$ cat src/rtl/tvip_axi_burst_address_generator_if.sv
// Burst request / per-beat handshake bundle for the AXI burst address generator.
// master: issues burst requests, consumes beats. slave: the generator itself.
interface tvip_axi_burst_address_generator_if #(
    parameter int ID_WIDTH      = 8,
    parameter int ADDRESS_WIDTH = 64,
    parameter int DATA_WIDTH    = 32
);
    localparam int BYTE_LANES = DATA_WIDTH / 8;

    logic                     request_valid;
    logic                     request_ready;
    logic [ID_WIDTH-1:0]      request_id;
    logic [ADDRESS_WIDTH-1:0] request_address;
    logic [7:0]               request_burst_length;
    logic [2:0]               request_burst_size;
    logic [1:0]               request_burst_type;

    logic                     beat_valid;
    logic                     beat_ready;
    logic [ID_WIDTH-1:0]      beat_id;
    logic [ADDRESS_WIDTH-1:0] beat_address;
    logic [BYTE_LANES-1:0]    beat_strobe;
    logic [7:0]               beat_index;
    logic                     beat_last;

    modport master (
        output request_valid, request_id, request_address,
        output request_burst_length, request_burst_size, request_burst_type,
        input  request_ready,
        input  beat_valid, beat_id, beat_address, beat_strobe,
        input  beat_index, beat_last,
        output beat_ready
    );

    modport slave (
        input  request_valid, request_id, request_address,
        input  request_burst_length, request_burst_size, request_burst_type,
        output request_ready,
        output beat_valid, beat_id, beat_address, beat_strobe,
        output beat_index, beat_last,
        input  beat_ready
    );
endinterface

$ cat src/rtl/tvip_axi_burst_address_generator.sv
// Expands an AXI burst request (FIXED/INCR/WRAP) into per-beat address,
// strobe, index and last. Ports: aclk, areset (sync, active-high), bus (slave).
module tvip_axi_burst_address_generator #(
    parameter int ID_WIDTH      = 8,
    parameter int ADDRESS_WIDTH = 64,
    parameter int DATA_WIDTH    = 32
) (
    input  logic aclk,
    input  logic areset,
    tvip_axi_burst_address_generator_if.slave bus
);
    localparam int BYTE_LANES = DATA_WIDTH / 8;
    localparam int LANE_LOG   = $clog2(BYTE_LANES);

    typedef logic [ADDRESS_WIDTH-1:0] addr_t;
    typedef enum logic {IDLE, BUSY} state_t;
    typedef enum logic [1:0] {KIND_FIXED, KIND_INCR, KIND_WRAP} kind_t;

    localparam logic [2:0] MAX_SIZE  = 3'(LANE_LOG);
    localparam addr_t      LANE_MASK = addr_t'(BYTE_LANES - 1);

    state_t              state;
    state_t              state_next;
    logic [ID_WIDTH-1:0] id_q;
    addr_t               addr_q;
    addr_t               wrap_mask_q;
    logic [7:0]          length_q;
    logic [7:0]          index_q;
    logic [2:0]          size_q;
    kind_t               kind_q;

    logic       busy;
    logic       is_last;
    logic       beat_fire;
    logic       request_fire;
    logic [2:0] size_c;
    kind_t      kind_c;
    addr_t      wrap_mask_c;
    addr_t      bytes_q;
    addr_t      aligned;
    addr_t      incremented;
    addr_t      next_address;
    addr_t      lane_lo;
    addr_t      lane_hi;

    assign busy         = (state == BUSY);
    assign is_last      = (index_q == length_q);
    assign beat_fire    = busy & bus.beat_ready;
    assign request_fire = bus.request_valid & bus.request_ready & ~areset;

    always_ff @(posedge aclk) begin
        if (areset) begin
            state <= IDLE;
        end else begin
            state <= state_next;
        end
    end

    always_comb begin
        state_next = state;
        unique case (state)
            IDLE:    if (request_fire) state_next = BUSY;
            BUSY:    if (beat_fire && is_last && !request_fire) state_next = IDLE;
            default: state_next = IDLE;
        endcase
    end

    // A new request can ride on the final beat handshake for zero-bubble bursts.
    always_comb begin
        bus.beat_valid    = busy;
        bus.beat_last     = busy & is_last;
        bus.request_ready = ~busy | (beat_fire & is_last);
    end

    // Request decode: clamp size to the bus, demote odd WRAP lengths to INCR.
    always_comb begin
        size_c = (bus.request_burst_size > MAX_SIZE) ? MAX_SIZE
                                                     : bus.request_burst_size;
        wrap_mask_c = ((addr_t'(bus.request_burst_length) + addr_t'(1)) << size_c)
                    - addr_t'(1);
        unique case (bus.request_burst_type)
            2'b00: kind_c = KIND_FIXED;
            2'b10: begin
                unique case (bus.request_burst_length)
                    8'd1, 8'd3, 8'd7, 8'd15: kind_c = KIND_WRAP;
                    default:                 kind_c = KIND_INCR;
                endcase
            end
            default: kind_c = KIND_INCR;
        endcase
    end

    // Wrap keeps the span base bits and lets only the offset bits advance.
    always_comb begin
        bytes_q     = addr_t'(1) << size_q;
        aligned     = addr_q & ~(bytes_q - addr_t'(1));
        incremented = aligned + bytes_q;
        unique case (kind_q)
            KIND_FIXED: next_address = addr_q;
            KIND_WRAP:  next_address = (addr_q & ~wrap_mask_q)
                                     | (incremented & wrap_mask_q);
            default:    next_address = incremented;
        endcase
    end

    always_ff @(posedge aclk) begin
        if (areset) begin
            id_q        <= '0;
            addr_q      <= '0;
            wrap_mask_q <= '0;
            length_q    <= '0;
            index_q     <= '0;
            size_q      <= '0;
            kind_q      <= KIND_FIXED;
        end else if (request_fire) begin
            id_q        <= bus.request_id;
            addr_q      <= bus.request_address;
            wrap_mask_q <= wrap_mask_c;
            length_q    <= bus.request_burst_length;
            index_q     <= '0;
            size_q      <= size_c;
            kind_q      <= kind_c;
        end else if (beat_fire && !is_last) begin
            index_q <= index_q + 8'd1;
            addr_q  <= next_address;
        end
    end

    // Lanes from the byte offset up to the end of the size-aligned container.
    always_comb begin
        lane_lo = addr_q & LANE_MASK;
        lane_hi = (aligned & LANE_MASK) + bytes_q - addr_t'(1);
        for (int i = 0; i < BYTE_LANES; i++) begin
            bus.beat_strobe[i] = busy
                               && (addr_t'(i) >= lane_lo)
                               && (addr_t'(i) <= lane_hi);
        end
    end

    assign bus.beat_id      = id_q;
    assign bus.beat_address = addr_q;
    assign bus.beat_index   = index_q;
endmodule

$ cat src/flat_wrapper.sv
// flat-port wrapper written by rule: the top's interface ports become plain ports
module tvip_axi_burst_address_generator_flat 
#(
    parameter int ID_WIDTH      = 8,
    parameter int ADDRESS_WIDTH = 64,
    parameter int DATA_WIDTH    = 32
)
  (aclk, areset, bus_request_valid, bus_request_id, bus_request_address, bus_request_burst_length, bus_request_burst_size, bus_request_burst_type, bus_request_ready, bus_beat_valid, bus_beat_id, bus_beat_address, bus_beat_strobe, bus_beat_index, bus_beat_last, bus_beat_ready);
  tvip_axi_burst_address_generator_if #(.ID_WIDTH(ID_WIDTH), .ADDRESS_WIDTH(ADDRESS_WIDTH), .DATA_WIDTH(DATA_WIDTH)) bus_i ();
  input  logic aclk;
  input  logic areset;
  input wire logic [$bits(bus_i.request_valid)-1:0] bus_request_valid;
  input wire logic [$bits(bus_i.request_id)-1:0] bus_request_id;
  input wire logic [$bits(bus_i.request_address)-1:0] bus_request_address;
  input wire logic [$bits(bus_i.request_burst_length)-1:0] bus_request_burst_length;
  input wire logic [$bits(bus_i.request_burst_size)-1:0] bus_request_burst_size;
  input wire logic [$bits(bus_i.request_burst_type)-1:0] bus_request_burst_type;
  output wire logic [$bits(bus_i.request_ready)-1:0] bus_request_ready;
  output wire logic [$bits(bus_i.beat_valid)-1:0] bus_beat_valid;
  output wire logic [$bits(bus_i.beat_id)-1:0] bus_beat_id;
  output wire logic [$bits(bus_i.beat_address)-1:0] bus_beat_address;
  output wire logic [$bits(bus_i.beat_strobe)-1:0] bus_beat_strobe;
  output wire logic [$bits(bus_i.beat_index)-1:0] bus_beat_index;
  output wire logic [$bits(bus_i.beat_last)-1:0] bus_beat_last;
  input wire logic [$bits(bus_i.beat_ready)-1:0] bus_beat_ready;
  assign bus_i.request_valid = bus_request_valid;
  assign bus_i.request_id = bus_request_id;
  assign bus_i.request_address = bus_request_address;
  assign bus_i.request_burst_length = bus_request_burst_length;
  assign bus_i.request_burst_size = bus_request_burst_size;
  assign bus_i.request_burst_type = bus_request_burst_type;
  assign bus_request_ready = bus_i.request_ready;
  assign bus_beat_valid = bus_i.beat_valid;
  assign bus_beat_id = bus_i.beat_id;
  assign bus_beat_address = bus_i.beat_address;
  assign bus_beat_strobe = bus_i.beat_strobe;
  assign bus_beat_index = bus_i.beat_index;
  assign bus_beat_last = bus_i.beat_last;
  assign bus_i.beat_ready = bus_beat_ready;
  tvip_axi_burst_address_generator #(.ID_WIDTH(ID_WIDTH), .ADDRESS_WIDTH(ADDRESS_WIDTH), .DATA_WIDTH(DATA_WIDTH)) u_core (.aclk(aclk), .areset(areset), .bus(bus_i));
endmodule
$ cat config.mk
export PLATFORM = ihp-sg13g2
export DESIGN_NAME = tvip_axi_burst_address_generator_flat
export DESIGN_NICKNAME = d
export VERILOG_FILES = /design/src/rtl/tvip_axi_burst_address_generator_if.sv /design/src/rtl/tvip_axi_burst_address_generator.sv /design/src/flat_wrapper.sv
export SDC_FILE = /design/constraint.sdc
export NUM_CORES = 1
export LEC_CHECK = 0
export BUFFER_PORTS_ARGS = -buffer_cell sg13g2_buf_1
export CAP_MARGIN = 25
export CORE_ASPECT_RATIO = 0.5
export CORE_MARGIN = 20
export CORE_UTILIZATION = 49
export DETAILED_ROUTE_END_ITERATION = 7
export HOLD_SLACK_MARGIN = 0.12
export PLACE_DENSITY = 0.78
export RECOVER_POWER = 100
export SETUP_SLACK_MARGIN = 0.02
export SLEW_MARGIN = 20
export SYNTH_ARGS = -nofsm -noshare
export SYNTH_HDL_FRONTEND = slang
export SYNTH_SLANG_ARGS = --single-unit
$ cat constraint.sdc
create_clock -name aclk -period 1.6 [get_ports aclk]
set_clock_uncertainty 0.2 [all_clocks]
set_input_delay 0.08 -clock aclk [delete_from_list [all_inputs] [get_ports aclk]]
set_output_delay 0.08 -clock aclk [all_outputs]
set_load 0.01 [all_outputs]
; ---- After elaboration in Yosys (flattened, before gate mapping)
; Index checks and enable logic that the tools add are counted.
[classes]
addsub = 7
order_cmp = 8
eq_ne = 8
n_shift = 2
muxes = 9
bitwise_logic = 14
reduce_logical = 18
[op_table]
columns = op, count
row1 = $and A64 B64 Y64, 3
row2 = $sub A64 B1 Y64 const B, 3
row3 = $le A2 B64 Y1 const A, 2
row4 = $mux W64, 2
row5 = $not A64 Y64, 2
row6 = $pmux W64 S2, 1
row7 = $add A2 B64 Y64, 1
row8 = $add A64 B64 Y64, 1
row9 = $le A1 B64 Y1 const A, 1
row10 = $or A64 B64 Y64, 1
row11 = $shl A1 B3 Y64 const A, 1
row12 = $shl A64 B3 Y64, 1
row13 = $logic_and A1 B1 Y1, 10
row14 = $add A8 B1 Y9 const B, 1
row15 = $add A8 B1 Y8 const B, 1
row16 = $eq A8 B1 Y1 const B, 1
row17 = $eq A8 B2 Y1 const B, 1
row18 = $eq A8 B3 Y1 const B, 1
row19 = $eq A8 B4 Y1 const B, 1
row20 = $eq A8 B8 Y1, 1
row21 = $and A1 B1 Y1, 5
row22 = $eq A2 B2 Y1 const B, 2
row23 = $ge A1 B2 Y1 const A, 2
row24 = $ge A2 B2 Y1 const A, 2
row25 = 15 further kinds, 19
[word_totals]
register_bits = 158
in_bits = 89
output_inout_bits = 87
wordCells = 74

; ---- Logic depth before layout (Yosys ltp)
; Gate-level depths: netlist of the first run.
[logic_depth]
word_depth = 10
ltp_mapped = 11
ltp_nobuf = 6

; ---- Least setup slack after synthesis of the first run
; OpenSTA, ideal clock, no wires.
[synth_path]
path_kind = reg2reg
startpoint = register u_core.index_q[4] (netlist: u_core.bus.beat_index[4])
endpoint = register u_core.kind_q[1]
setup_time_ns = 0.126
t_arrival_ns = 1.351
required_ns = 1.274
setup_slack_ns = -0.077
stages_incl_launch_ff = 10
n_path_buf = 3
synth_period_minus_slack_ns = 1.677
path_cell_list = dfrbpq_1 > xor2_1 > nor4_2 > nand4_1 > buf_4 > and2_1 > buf_4 > buf_8 > or4_1 > a21oi_1
[synth_via]
elab_chain_cells = 5
[synth_rtl]
columns = item, line
row1 = start: declaration, tvip_axi_burst_address_generator.sv:28  ; logic [7:0] index_q;
row2 = start signal: assignment, tvip_axi_burst_address_generator.sv:124  ; index_q <= index_q + 8'd1;
row3 = $eq A8 B8 Y1, tvip_axi_burst_address_generator.sv:47  ; assign is_last = (index_q == length_q);
row4 = $and A1 B1 Y1, tvip_axi_burst_address_generator.sv:72  ; bus.request_ready = ~busy | (beat_fire & is_last);
row5 = $or A1 B1 Y1, tvip_axi_burst_address_generator.sv:72
row6 = $and A1 B1 Y1 (2 in a row), tvip_axi_burst_address_generator.sv:49  ; assign request_fire = bus.request_valid & bus.request_ready & ~areset;
row7 = end signal: assignment, tvip_axi_burst_address_generator.sv:122  ; kind_q <= kind_c;
row8 = end: declaration, tvip_axi_burst_address_generator.sv:30  ; kind_t kind_q;
; Every way passes these cells.
; A chain may end at the register's enable or synchronous reset.

; ---- Worst setup path after layout of the first run
[layout_path]
startpoint = register u_core.addr_q[13] (netlist: u_core.bus.beat_address[13])
endpoint = register u_core.addr_q[50] (netlist: u_core.bus.beat_address[50])
[layout_via]
elab_chain_cells = 7
[layout_rtl]
columns = item, line
row1 = start: declaration, tvip_axi_burst_address_generator.sv:25  ; addr_t addr_q;
row2 = start signal: assignment, tvip_axi_burst_address_generator.sv:117  ; addr_q <= bus.request_address;
row3 = start signal: assignment, tvip_axi_burst_address_generator.sv:125  ; addr_q <= next_address;
row4 = $and A64 B64 Y64 *, tvip_axi_burst_address_generator.sv:96  ; aligned = addr_q & ~(bytes_q - addr_t'(1));
row5 = $add A64 B64 Y64 *, tvip_axi_burst_address_generator.sv:97  ; incremented = aligned + bytes_q;
row6 = $and A64 B64 Y64, tvip_axi_burst_address_generator.sv:101  ; | (incremented & wrap_mask_q);
row7 = $or A64 B64 Y64, tvip_axi_burst_address_generator.sv:101
row8 = $pmux W64 S2 *, tvip_axi_burst_address_generator.sv:98  ; unique case (kind_q)
row9 = $mux W64 *, tvip_axi_burst_address_generator.sv:123  ; end else if (beat_fire && !is_last) begin
row10 = $mux W64 *, tvip_axi_burst_address_generator.sv:115  ; end else if (request_fire) begin
; Every way passes the cells marked *; elsewhere a longest branch is shown, timed or not. The select of a mux whose other input is x is not followed.

==> flow_metrics.env, run 1 <==
export IMPL_nets=1428
export IMPL_placed_cells=1155
export IMPL_start_kind="flop"
export IMPL_utilization_pct=89.8
export IMPL_worstPathRequired_ns=1.53
export IMPL_cp_arrival_ns=1.97
export IMPL_failed_checks="max-fanout violations, negative setup slack"
export IMPL_grt_use_metal4_pct=3.04
export IMPL_fin_cells=1350
export IMPL_use_metal3_pct=18.5
export IMPL_syn_inst=763
export IMPL_wl_um=54700
export IMPL_cts_tree="done"
export IMPL_fin_crit_sh_pct=127
export IMPL_numCtsBuffers=17
export IMPL_vdd_ir_drop_max_mv=7.41
export IMPL_cts_clk_slew_worst_paths_ns=0.03
export IMPL_ios=176
export IMPL_post_synth_and_or_nand_nor_area_fraction_pct=26.4
export IMPL_via_per_inst=7.35
export IMPL_die_y_um=148
export IMPL_clock_path_buffers=2
export IMPL_use_metal2_pct=38.2
export IMPL_ant_nets=0
export IMPL_num_rows=27
export IMPL_grt_usage_pct=14.2
export IMPL_fmax_mhz=492
export IMPL_gp_congestion=0.543
export IMPL_netlist_area_sq_um=11400
export IMPL_power_density_nw_per_um2=413
export IMPL_cp_max_fo=7
export IMPL_worstHoldPathType="reg -> reg"
export IMPL_synth_mux_area_share_pct=0.957
export IMPL_fin_hold_ws_ns=0.127
export IMPL_drtIter0Drc=1569
export IMPL_drv_fanout=1
export IMPL_port_buffers=175
export IMPL_start_util_pct=51.8
export IMPL_syn_to_final_growth_pct=73.2
export IMPL_synth_top_area_share_pct=44.4
export IMPL_p_total_mw=8.14
export IMPL_grt_ovfl_total=0
export IMPL_antenna_found_initial=0
export IMPL_cap_violations=0
export IMPL_setup_slack_ns=-0.433
export IMPL_dp_slack_ns=-0.0794
export IMPL_period_needed_ns=2.03
export IMPL_drive_gt1_share_pct=21.7
export IMPL_avgSynthCellArea_sq_um=14.9
export IMPL_htreeDepth=4
export IMPL_antenna_diode_count=0
export IMPL_core_area_sq_um=21900
export IMPL_grt_pass1_wl_um=61700
export IMPL_ys_seq_elements=103
export IMPL_final_common_cell="buf_1"
export IMPL_drtPass1Iterations=7
export IMPL_seqPwrFrac_pct=47.6
export IMPL_drv_slew=0
export IMPL_clockRootBuffer="buf_8"
export IMPL_ys_warn_count=1
export IMPL_insertion_delay_ns=0.31
export IMPL_vias=9928
export IMPL_routedWlPerCell_um=40.5
export IMPL_relSlewSlack_pct=83.9
export IMPL_die_width_um=255
export IMPL_drc=0
export IMPL_switching_share_pct=24.5
export IMPL_synth_area_leaders="dfrbpq_1 (44%), a21oi_1 (7.8%), nand2_1 (5.7%)"
export IMPL_synth_top_area_cell="dfrbpq_1"
export IMPL_timing_worst_setup_path_type="reg -> reg"
export IMPL_taps=0
export IMPL_worst_slew_pin_slew_ns=0.405
export IMPL_busiest_layer="Metal2"
export IMPL_clkSinkCount=103
export IMPL_status="finished with violations"
export IMPL_setup_viol=105
export IMPL_worstSetupEndpointType="flop"
export IMPL_synth_distinct_cells=33
export IMPL_hold_viol=0
export IMPL_pwr_share_comb_pct=21.7
export IMPL_layout_common_cells="buf_1 (302), dlygate4sd3_1 (111), tiehi (103), dfrbpq_1 (88), o21ai_1 (65)"
export IMPL_die_area_sq_um=37700
export IMPL_internal_power_mw=6.15
export IMPL_synth_compound_area_share_pct=15.3
export IMPL_synth_xor_area_share_pct=6.38
export IMPL_rsz0062_at_grt="true"
export IMPL_dpl_hpwl_um=25000
export IMPL_grt_max_degree=17
export IMPL_clockPowerShare_pct=30.6
export IMPL_p_sw_mw=1.99
export IMPL_synth_comb_area_leader="simple AND/OR/NAND/NOR gates"
export IMPL_seq_area_frac_synth_pct=44.4
export IMPL_p_leak_nw=385
export IMPL_grt_pass1_vias=8276
export IMPL_fill_cells=457
-- registers in the layout, summed over array words and instances, names as in the netlist --
signal / count
u_core.bus.beat_address: 64
u_core.bus.beat_id: 8
u_core.bus.beat_index: 8
u_core.bus.beat_valid: 1
u_core.kind_q: 2
u_core.length_q: 8
u_core.size_q: 2
u_core.wrap_mask_q: 10
-- power by group through the flow --
stage | registers [mW] | logic (mW) | clock network, mW
after CTS | 3.84 | 1.25 | 2.38
after detailed placement | 3.87 | 0.946 | 0
after global placement | 3.86 | 0.927 | 0
after floorplan | 3.92 | 0.447 | 0
final | 3.88 | 1.77 | 2.49
after global routing | 3.89 | 1.83 | 2.55
-- routing by layer --
layer   up-vias  part of all wire, %  routed length [um]
Metal1     3867                    -                   -
Metal2     4651                   42               23000
Metal3     1312                   36               19700
Metal4       98                   21               11400
Metal5        -                  1.2                 631
-- cell type report --
class | count | area (sq um) | share of cell area [%]
tie cells | 103 | 748 | 3.79
multi-input cells | 568 | 6520 | 33.1
flip-flops and latches | 103 | 5070 | 25.8
clock inverters | 9 | 49.0 | 0.249
inverters | 28 | 152 | 0.774
clock buffers | 21 | 778 | 3.95
repair buffers | 518 | 6380 | 32.4
-- synthesized netlist by cell type --
master	n
a21o_1	2
a21oi_1	98
a221oi_1	13
a22oi_1	4
and2_1	12
and3_1	3
and4_1	7
buf_1	27
buf_2	25
buf_4	10
buf_8	1
dfrbpq_1	103
inv_1	28
mux2_1	6
nand2_1	90
nand2_2	1
nand2b_1	5
nand3_1	33
nand3b_1	4
nand4_1	25
nor2_1	54
nor2b_1	9
nor3_1	25
nor3_2	1
nor4_1	50
nor4_2	3
o21ai_1	65
or2_1	2
or3_1	3
or4_1	3
tiehi	1
xnor2_1	34
xor2_1	16
-- final timing paths --
path,startpoint,end,slack (ns),cells after the start
setup / recovery,u_core.bus.beat_address[13],u_core.bus.beat_address[50],-0.43,8
hold / removal,u_core.bus.beat_id[1],u_core.bus.beat_id[1],0.13,2
setup reg to reg,u_core.bus.beat_address[13],u_core.bus.beat_address[50],-0.43,8
hold reg to reg,u_core.bus.beat_id[1],u_core.bus.beat_id[1],0.13,2
-- per-stage QoR --
stage               TNS, ns  instance area [sq um]
global route         -25.70                  19700
global placement      -1.93                  14500
finish               -23.70                  19700
detailed placement    -2.11                  14500
floorplan            -0.253                  12200
CTS                   -1.17                  18200
-- cells by family after synthesis --
logic type             after synthesis
AND/OR/NAND/NOR                    330
XOR/XNOR                            50
other                                1
AO/OA/AOI/OAI                      182
multiplexers                         6
flip-flops                         103
buffers and inverters               91
-- worst max-delay path, stage by stage, from the launching register on --
cell	delay (ns)
dfrbpq_1	0.22
nand3_1	0.18
buf_4	0.16
nor4_2	0.25
nand2_2	0.15
buf_2	0.16
nor3_2	0.19
a221oi_1	0.14
nor4_1	0.22
-- what timing repair did --
action | CTS | global route
endpoints found under the setup margin | 86 | 105
hold buffers | 110 | 1
cloned | 0 | 0
setup buffers | 20 | 36
endpoints found under the hold margin | 100 | 1
gates resized for setup | 103 | 180
pin swaps | 84 | 76
Note: power is estimated with default switching activity, not from simulation.
==> run 2, diff against run 1 <==
--- a/config.mk
+++ b/config.mk
@@ -7,7 +7,7 @@
 export LEC_CHECK = 0
 export BUFFER_PORTS_ARGS = -buffer_cell sg13g2_buf_1
 export CAP_MARGIN = 25
-export CORE_ASPECT_RATIO = 0.5
+export CORE_ASPECT_RATIO = 1.1
 export CORE_MARGIN = 20
 export CORE_UTILIZATION = 49
 export DETAILED_ROUTE_END_ITERATION = 7
==> flow_metrics.env, run 2 (same netlist as run 1, synthesis figures left out) <==
export IMPL_taps=0
export IMPL_vdd_ir_drop_max_mv=7.86
export IMPL_worstPathRequired_ns=1.57
export IMPL_drt_metal2_wl_um=20000
export IMPL_drc=0
export IMPL_via_per_inst=6.01
export IMPL_utilization_pct=83.1
export IMPL_failed_checks="max-fanout violations, negative setup slack"
export IMPL_hold_viol=0
export IMPL_period_needed_ns=1.75
export IMPL_cts_clk_slew_worst_paths_ns=0.03
export IMPL_path_buf_inv=3
export IMPL_routedWlPerCell_um=27.9
export IMPL_drv_slew=0
export IMPL_fin_crit_sh_pct=109
export IMPL_clockRootBuffer="buf_8"
export IMPL_die_y_um=200
export IMPL_syn_to_final_growth_pct=64.1
export IMPL_setup_tns_ns=-6.08
export IMPL_worst_path_max_delay_cell="nor4_2"
export IMPL_cp_max_fo=8
export IMPL_grt_max_degree=17
export IMPL_relSlewSlack_pct=87.7
export IMPL_die_area_sq_um=37000
export IMPL_topRoutingLayerUsed="Metal5"
export IMPL_insertion_delay_ns=0.30
export IMPL_grt_pass1_wl_um=53600
export IMPL_fin_cells=1329
export IMPL_p_leak_nw=421
export IMPL_antenna_found_initial=0
export IMPL_final_common_cell="buf_1"
export IMPL_num_rows=41
export IMPL_setup_viol=100
export IMPL_worst_slew_pin_slew_ns=0.309
export IMPL_worstReg2RegEnd="u_core.bus.beat_address[24]"
export IMPL_drv_fanout=1
export IMPL_ios=176
export IMPL_cap_violations=0
export IMPL_power_density_nw_per_um2=412
export IMPL_p_total_mw=7.69
export IMPL_worstHoldPathType="reg -> reg"
export IMPL_drive_gt1_share_pct=16.1
export IMPL_wl_um=37100
export IMPL_wl_metal4_um=2830
export IMPL_nets=1406
export IMPL_critPathMostFrequentCell="nor3_1"
export IMPL_r2r_cells=9
export IMPL_hold_depth=2
export IMPL_path_cells="xor2_1 > nor4_2 > buf_1 > a21o_1 > buf_4 > buf_8 > nor3_1 > a221oi_1 > nor3_1"
export IMPL_start_util_pct=50.6
export IMPL_cts_tree="done"
export IMPL_status="finished with violations"
export IMPL_setup_slack_ns=-0.147
export IMPL_dpl_hpwl_um=24700
export IMPL_critPathLaunch="u_core.bus.beat_index[4]"
export IMPL_clock_path_buffers=2
export IMPL_crit_cells=9
export IMPL_grt_usage_pct=12.7
export IMPL_start_kind="flop"
export IMPL_dr_wl_metal3_um=14100
export IMPL_die_width_um=185
export IMPL_timing_worst_setup_path_type="reg -> reg"
export IMPL_cp_arrival_ns=1.72
export IMPL_layout_common_cells="buf_1 (300), dlygate4sd3_1 (113), tiehi (103), dfrbpq_1 (91), a21oi_1 (74)"
export IMPL_numCtsBuffers=17
export IMPL_antenna_diode_count=0
export IMPL_max_stage_delay_ns=0.21
export IMPL_placed_cells=1159
export IMPL_grt_pass1_vias=7665
export IMPL_gp_congestion=0.568
export IMPL_r2r_slack_ns=-0.15
export IMPL_reg2reg_from="u_core.bus.beat_index[4]"
export IMPL_fmax_mhz=572
export IMPL_ant_nets=0
export IMPL_crit_end="u_core.bus.beat_address[24]"
export IMPL_drtIter0Drc=746
export IMPL_clkSinkCount=103
export IMPL_rsz0062_at_grt="true"
export IMPL_largest_reg_flops=64
export IMPL_grt_ovfl_total=0
export IMPL_core_area_sq_um=22500
export IMPL_port_buffers=175
export IMPL_htreeDepth=4
export IMPL_drtPass1Iterations=4
export IMPL_worstSetupEndpointType="flop"
export IMPL_fin_hold_ws_ns=0.115
export IMPL_crit_family="compound AO/OA/AOI/OAI gates"
export IMPL_vias=7988
-- run 2: cell count changes in the layout (fill, tap and decap cells not counted), sizes merged --
| cell | previous run | this run |
|---|---|---|
| buf | 428 | 405 |
| dlygate4sd3 | 111 | 113 |
-- run 2: how the worst min path moves through the flow --
stage	to	slack [ns]	start
2_1_floorplan	u_core.bus.beat_address[40]	-0.02	bus_request_address[40]
3_3_place_gp	u_core.bus.beat_id[0]	0.04	bus_request_id[0]
3_5_place_dp	u_core.bus.beat_id[2]	0.05	bus_request_id[2]
4_1_cts	u_core.bus.beat_id[5]	0.12	bus_request_id[5]
5_1_grt	u_core.bus.beat_id[3]	0.12	bus_request_id[3]
6_report	u_core.wrap_mask_q[5]	0.11	u_core.wrap_mask_q[5]
-- run 2: where the power goes --
part | switching, mW | internal, mW | total, mW
logic | 0.719 | 0.755 | 1.47
clock network | 0.824 | 1.55 | 2.37
registers | 0.0930 | 3.75 | 3.84
total | 1.64 | 6.06 | 7.69
-- run 2: stage by stage --
stage	worst slack, ns	cell area (sq um)
after floorplan	-0.0484	12200
after global placement	-0.00534	14600
after detailed placement	-0.140	14600
after CTS	-0.0528	18000
after global routing	-0.232	18700
final	-0.147	18700
-- run 2: layer usage --
metal | global-route usage, % | vias up
Metal5 | 0 | -
Metal1 | - | 3821
Metal2 | 35.1 | 3710
Metal4 | 0.746 | 8
Metal3 | 17.2 | 449
-- run 2: area by class of cell --
cell class	instances	area, sq um
clock buffers	22	786
clock inverters	9	49.0
fillers	774	3800
inverters	28	152
multi-input cells	568	6120
flip-flops and latches	103	5070
tie cells	103	748
repair buffers	496	5740
-- run 2: repair_timing --
item,4_1_cts,5_1_grt
setup buffers,19,10
endpoints found under the setup margin,104,104
pin swaps,32,46
gates cloned,0,0
resized for setup,90,86
hold buffers,113,0
hold endpoints to repair,103,0
-- run 2: worst min-delay path, cell delays in order, from the launching register on --
cell and delay, ns:
dfrbpq_1 0.18, nand2_1 0.04, a21oi_1 0.06
==> run 3, diff against run 2 <==
--- a/config.mk
+++ b/config.mk
@@ -11,7 +11,6 @@
 export CORE_MARGIN = 20
 export CORE_UTILIZATION = 49
 export DETAILED_ROUTE_END_ITERATION = 7
-export HOLD_SLACK_MARGIN = 0.12
 export PLACE_DENSITY = 0.78
 export RECOVER_POWER = 100
 export SETUP_SLACK_MARGIN = 0.02
==> constraint.sdc (replaced) <==
create_clock -name aclk -period 1.6 [get_ports aclk]
set_clock_uncertainty 0.2 [all_clocks]
set_input_delay 0.48 -clock aclk [delete_from_list [all_inputs] [get_ports aclk]]
set_output_delay 0.48 -clock aclk [all_outputs]
set_load 0.01 [all_outputs]
==> flow_metrics.env, run 3 (same netlist as run 1, synthesis figures left out) <==
export IMPL_drv_slew=0
export IMPL_start_kind="flop"
export IMPL_grt_pass1_vias=7040
export IMPL_r2r_cells=11
export IMPL_grt_max_degree=17
export IMPL_routedWlPerCell_um=27.6
export IMPL_grt_usage_pct=11.1
export IMPL_cts_tree="done"
export IMPL_insertion_delay_ns=0.30
export IMPL_fmax_mhz=515
export IMPL_drtPass1Iterations=5
export IMPL_period_needed_ns=1.94
export IMPL_worstPathRequired_ns=0.92
export IMPL_internal_power_mw=6.01
export IMPL_drv_fanout=1
export IMPL_die_area_sq_um=37000
export IMPL_critPathLaunch="u_core.length_q[6]"
export IMPL_setup_viol=106
export IMPL_relSlewSlack_pct=87.9
export IMPL_path_cells="xor2_1 > nor4_2 > buf_2 > nand2_2 > o21ai_1 > buf_2"
export IMPL_p_sw_mw=1.65
export IMPL_clkSinkCount=103
export IMPL_max_stage_delay_ns=0.22
export IMPL_grt_ovfl_total=0
export IMPL_power_density_nw_per_um2=429
export IMPL_core_area_sq_um=22500
export IMPL_worstSetupEndpointType="output port"
export IMPL_reg2reg_from="u_core.length_q[5]"
export IMPL_fin_crit_sh_pct=121
export IMPL_pwr_share_comb_pct=18.7
export IMPL_worstReg2RegEnd="u_core.bus.beat_address[52]"
export IMPL_critPathMostFrequentCell="buf_2"
export IMPL_cp_max_fo=2
export IMPL_ant_nets=0
export IMPL_worst_slew_pin_slew_ns=0.303
export IMPL_numCtsBuffers=17
export IMPL_final_common_cell="buf_1"
export IMPL_drtIter0Drc=700
export IMPL_htreeDepth=4
export IMPL_switching_share_pct=21.5
export IMPL_via_per_inst=5.95
export IMPL_gp_congestion=0.550
export IMPL_utilization_pct=79.5
export IMPL_hold_depth=2
export IMPL_grt_pass1_wl_um=47000
export IMPL_start_util_pct=50.6
export IMPL_postPlaceCellArea_sq_um=15200
export IMPL_taps=0
export IMPL_crit_end="bus_request_ready"
export IMPL_die_y_um=200
export IMPL_p_leak_nw=439
export IMPL_failed_checks="max-fanout violations, negative setup slack"
export IMPL_num_rows=41
export IMPL_clockPowerShare_pct=31.0
export IMPL_vias=7495
export IMPL_clockRootBuffer="buf_8"
export IMPL_hold_viol=0
export IMPL_dp_slack_ns=-0.252
export IMPL_setup_slack_ns=-0.343
export IMPL_dpl_hpwl_um=24500
export IMPL_vdd_ir_drop_max_mv=3.81
export IMPL_largest_reg_flops=64
export IMPL_final_cell_area_sq_um=17900
export IMPL_drc=0
export IMPL_wl_um=34700
export IMPL_antenna_found_initial=0
export IMPL_cts_clk_slew_worst_paths_ns=0.03
export IMPL_nets=1335
export IMPL_cp_arrival_ns=1.26
export IMPL_hold_buffers=0
export IMPL_seqPwrFrac_pct=50.3
export IMPL_clock_path_buffers=2
export IMPL_worst_path_max_delay_cell="nor4_2"
export IMPL_die_width_um=185
export IMPL_worstHoldPathType="reg -> reg"
export IMPL_cap_violations=0
export IMPL_antenna_diode_count=0
export IMPL_drive_gt1_share_pct=22.3
export IMPL_r2r_slack_ns=-0.25
export IMPL_timing_worst_setup_path_type="reg -> out"
export IMPL_port_buffers=175
export IMPL_ios=176
export IMPL_rsz0062_at_grt="true"
export IMPL_status="finished with violations"
export IMPL_layout_common_cells="buf_1 (329), tiehi (103), dfrbpq_1 (92), o21ai_1 (65), a21oi_1 (65)"
export IMPL_syn_to_final_growth_pct=57.0
## run 3: what timing repair did
item                       4_1_cts  5_1_grt
setup endpoints to repair      104      109
gates resized for setup         67      158
setup buffers                   12       33
pin swaps                       20       67
## run 3: cell type report
class,instances,area [sq um]
Timing Repair Buffer,425,4580
Sequential cell,103,5070
Fill cell,867,4610
Clock inverter,9,49.0
Multi-Input combinational cell,568,6470
Tie cell,103,748
Clock buffer,23,793
Inverter,28,152
## run 3: metal layers
layer | global-route usage (%) | vias up | wire, um
Metal1 | - | 3670 | -
Metal5 | 0 | - | 16
Metal3 | 15.8 | 435 | 13600
Metal2 | 30.3 | 3386 | 18200
Metal4 | 0.171 | 4 | 2980
## run 3: worst min-delay path by stage
| stage | from | end | slack, ns |
|---|---|---|---|
| after floorplan | u_core.wrap_mask_q[9] | u_core.wrap_mask_q[9] | 0.07 |
| after global placement | u_core.bus.beat_id[7] | u_core.bus.beat_id[7] | 0.08 |
| after detailed placement | u_core.bus.beat_id[3] | u_core.bus.beat_id[3] | 0.09 |
| after CTS | u_core.bus.beat_id[3] | u_core.bus.beat_id[3] | 0.09 |
| after global routing | u_core.bus.beat_id[1] | u_core.bus.beat_id[1] | 0.1 |
| final | u_core.bus.beat_id[1] | u_core.bus.beat_id[1] | 0.09 |
## run 3: critical path: cells and delay by family (launching register included)
kind	cells	cell delay, ns
flip-flops	1	0.19
buffers and inverters	2	0.27
AND/OR/NAND/NOR	2	0.27
XOR/XNOR	1	0.11
AO/OA/AOI/OAI	1	0.14
## run 3: through the flow
step	std cells	hold slack, ns	TNS (ns)	power [mW]
global route	1259	0.0997	-23.91	7.90
finish	1259	0.0930	-16.79	7.66
global placement	1187	0.0838	-6.11	4.83
CTS	1230	0.0922	-12.35	7.31
detailed placement	1187	0.0882	-9.74	4.86
floorplan	865	0.0746	-0.597	4.38
## run 3: power by group through the flow
| stage | registers [mW] | logic [mW] | clock network (mW) |
|---|---|---|---|
| 3_3_place_gp | 3.86 | 0.969 | 0 |
| 6_report | 3.85 | 1.43 | 2.38 |
| 2_1_floorplan | 3.92 | 0.457 | 0 |
| 5_1_grt | 3.87 | 1.53 | 2.51 |
| 4_1_cts | 3.84 | 1.07 | 2.39 |
| 3_5_place_dp | 3.87 | 0.989 | 0 |
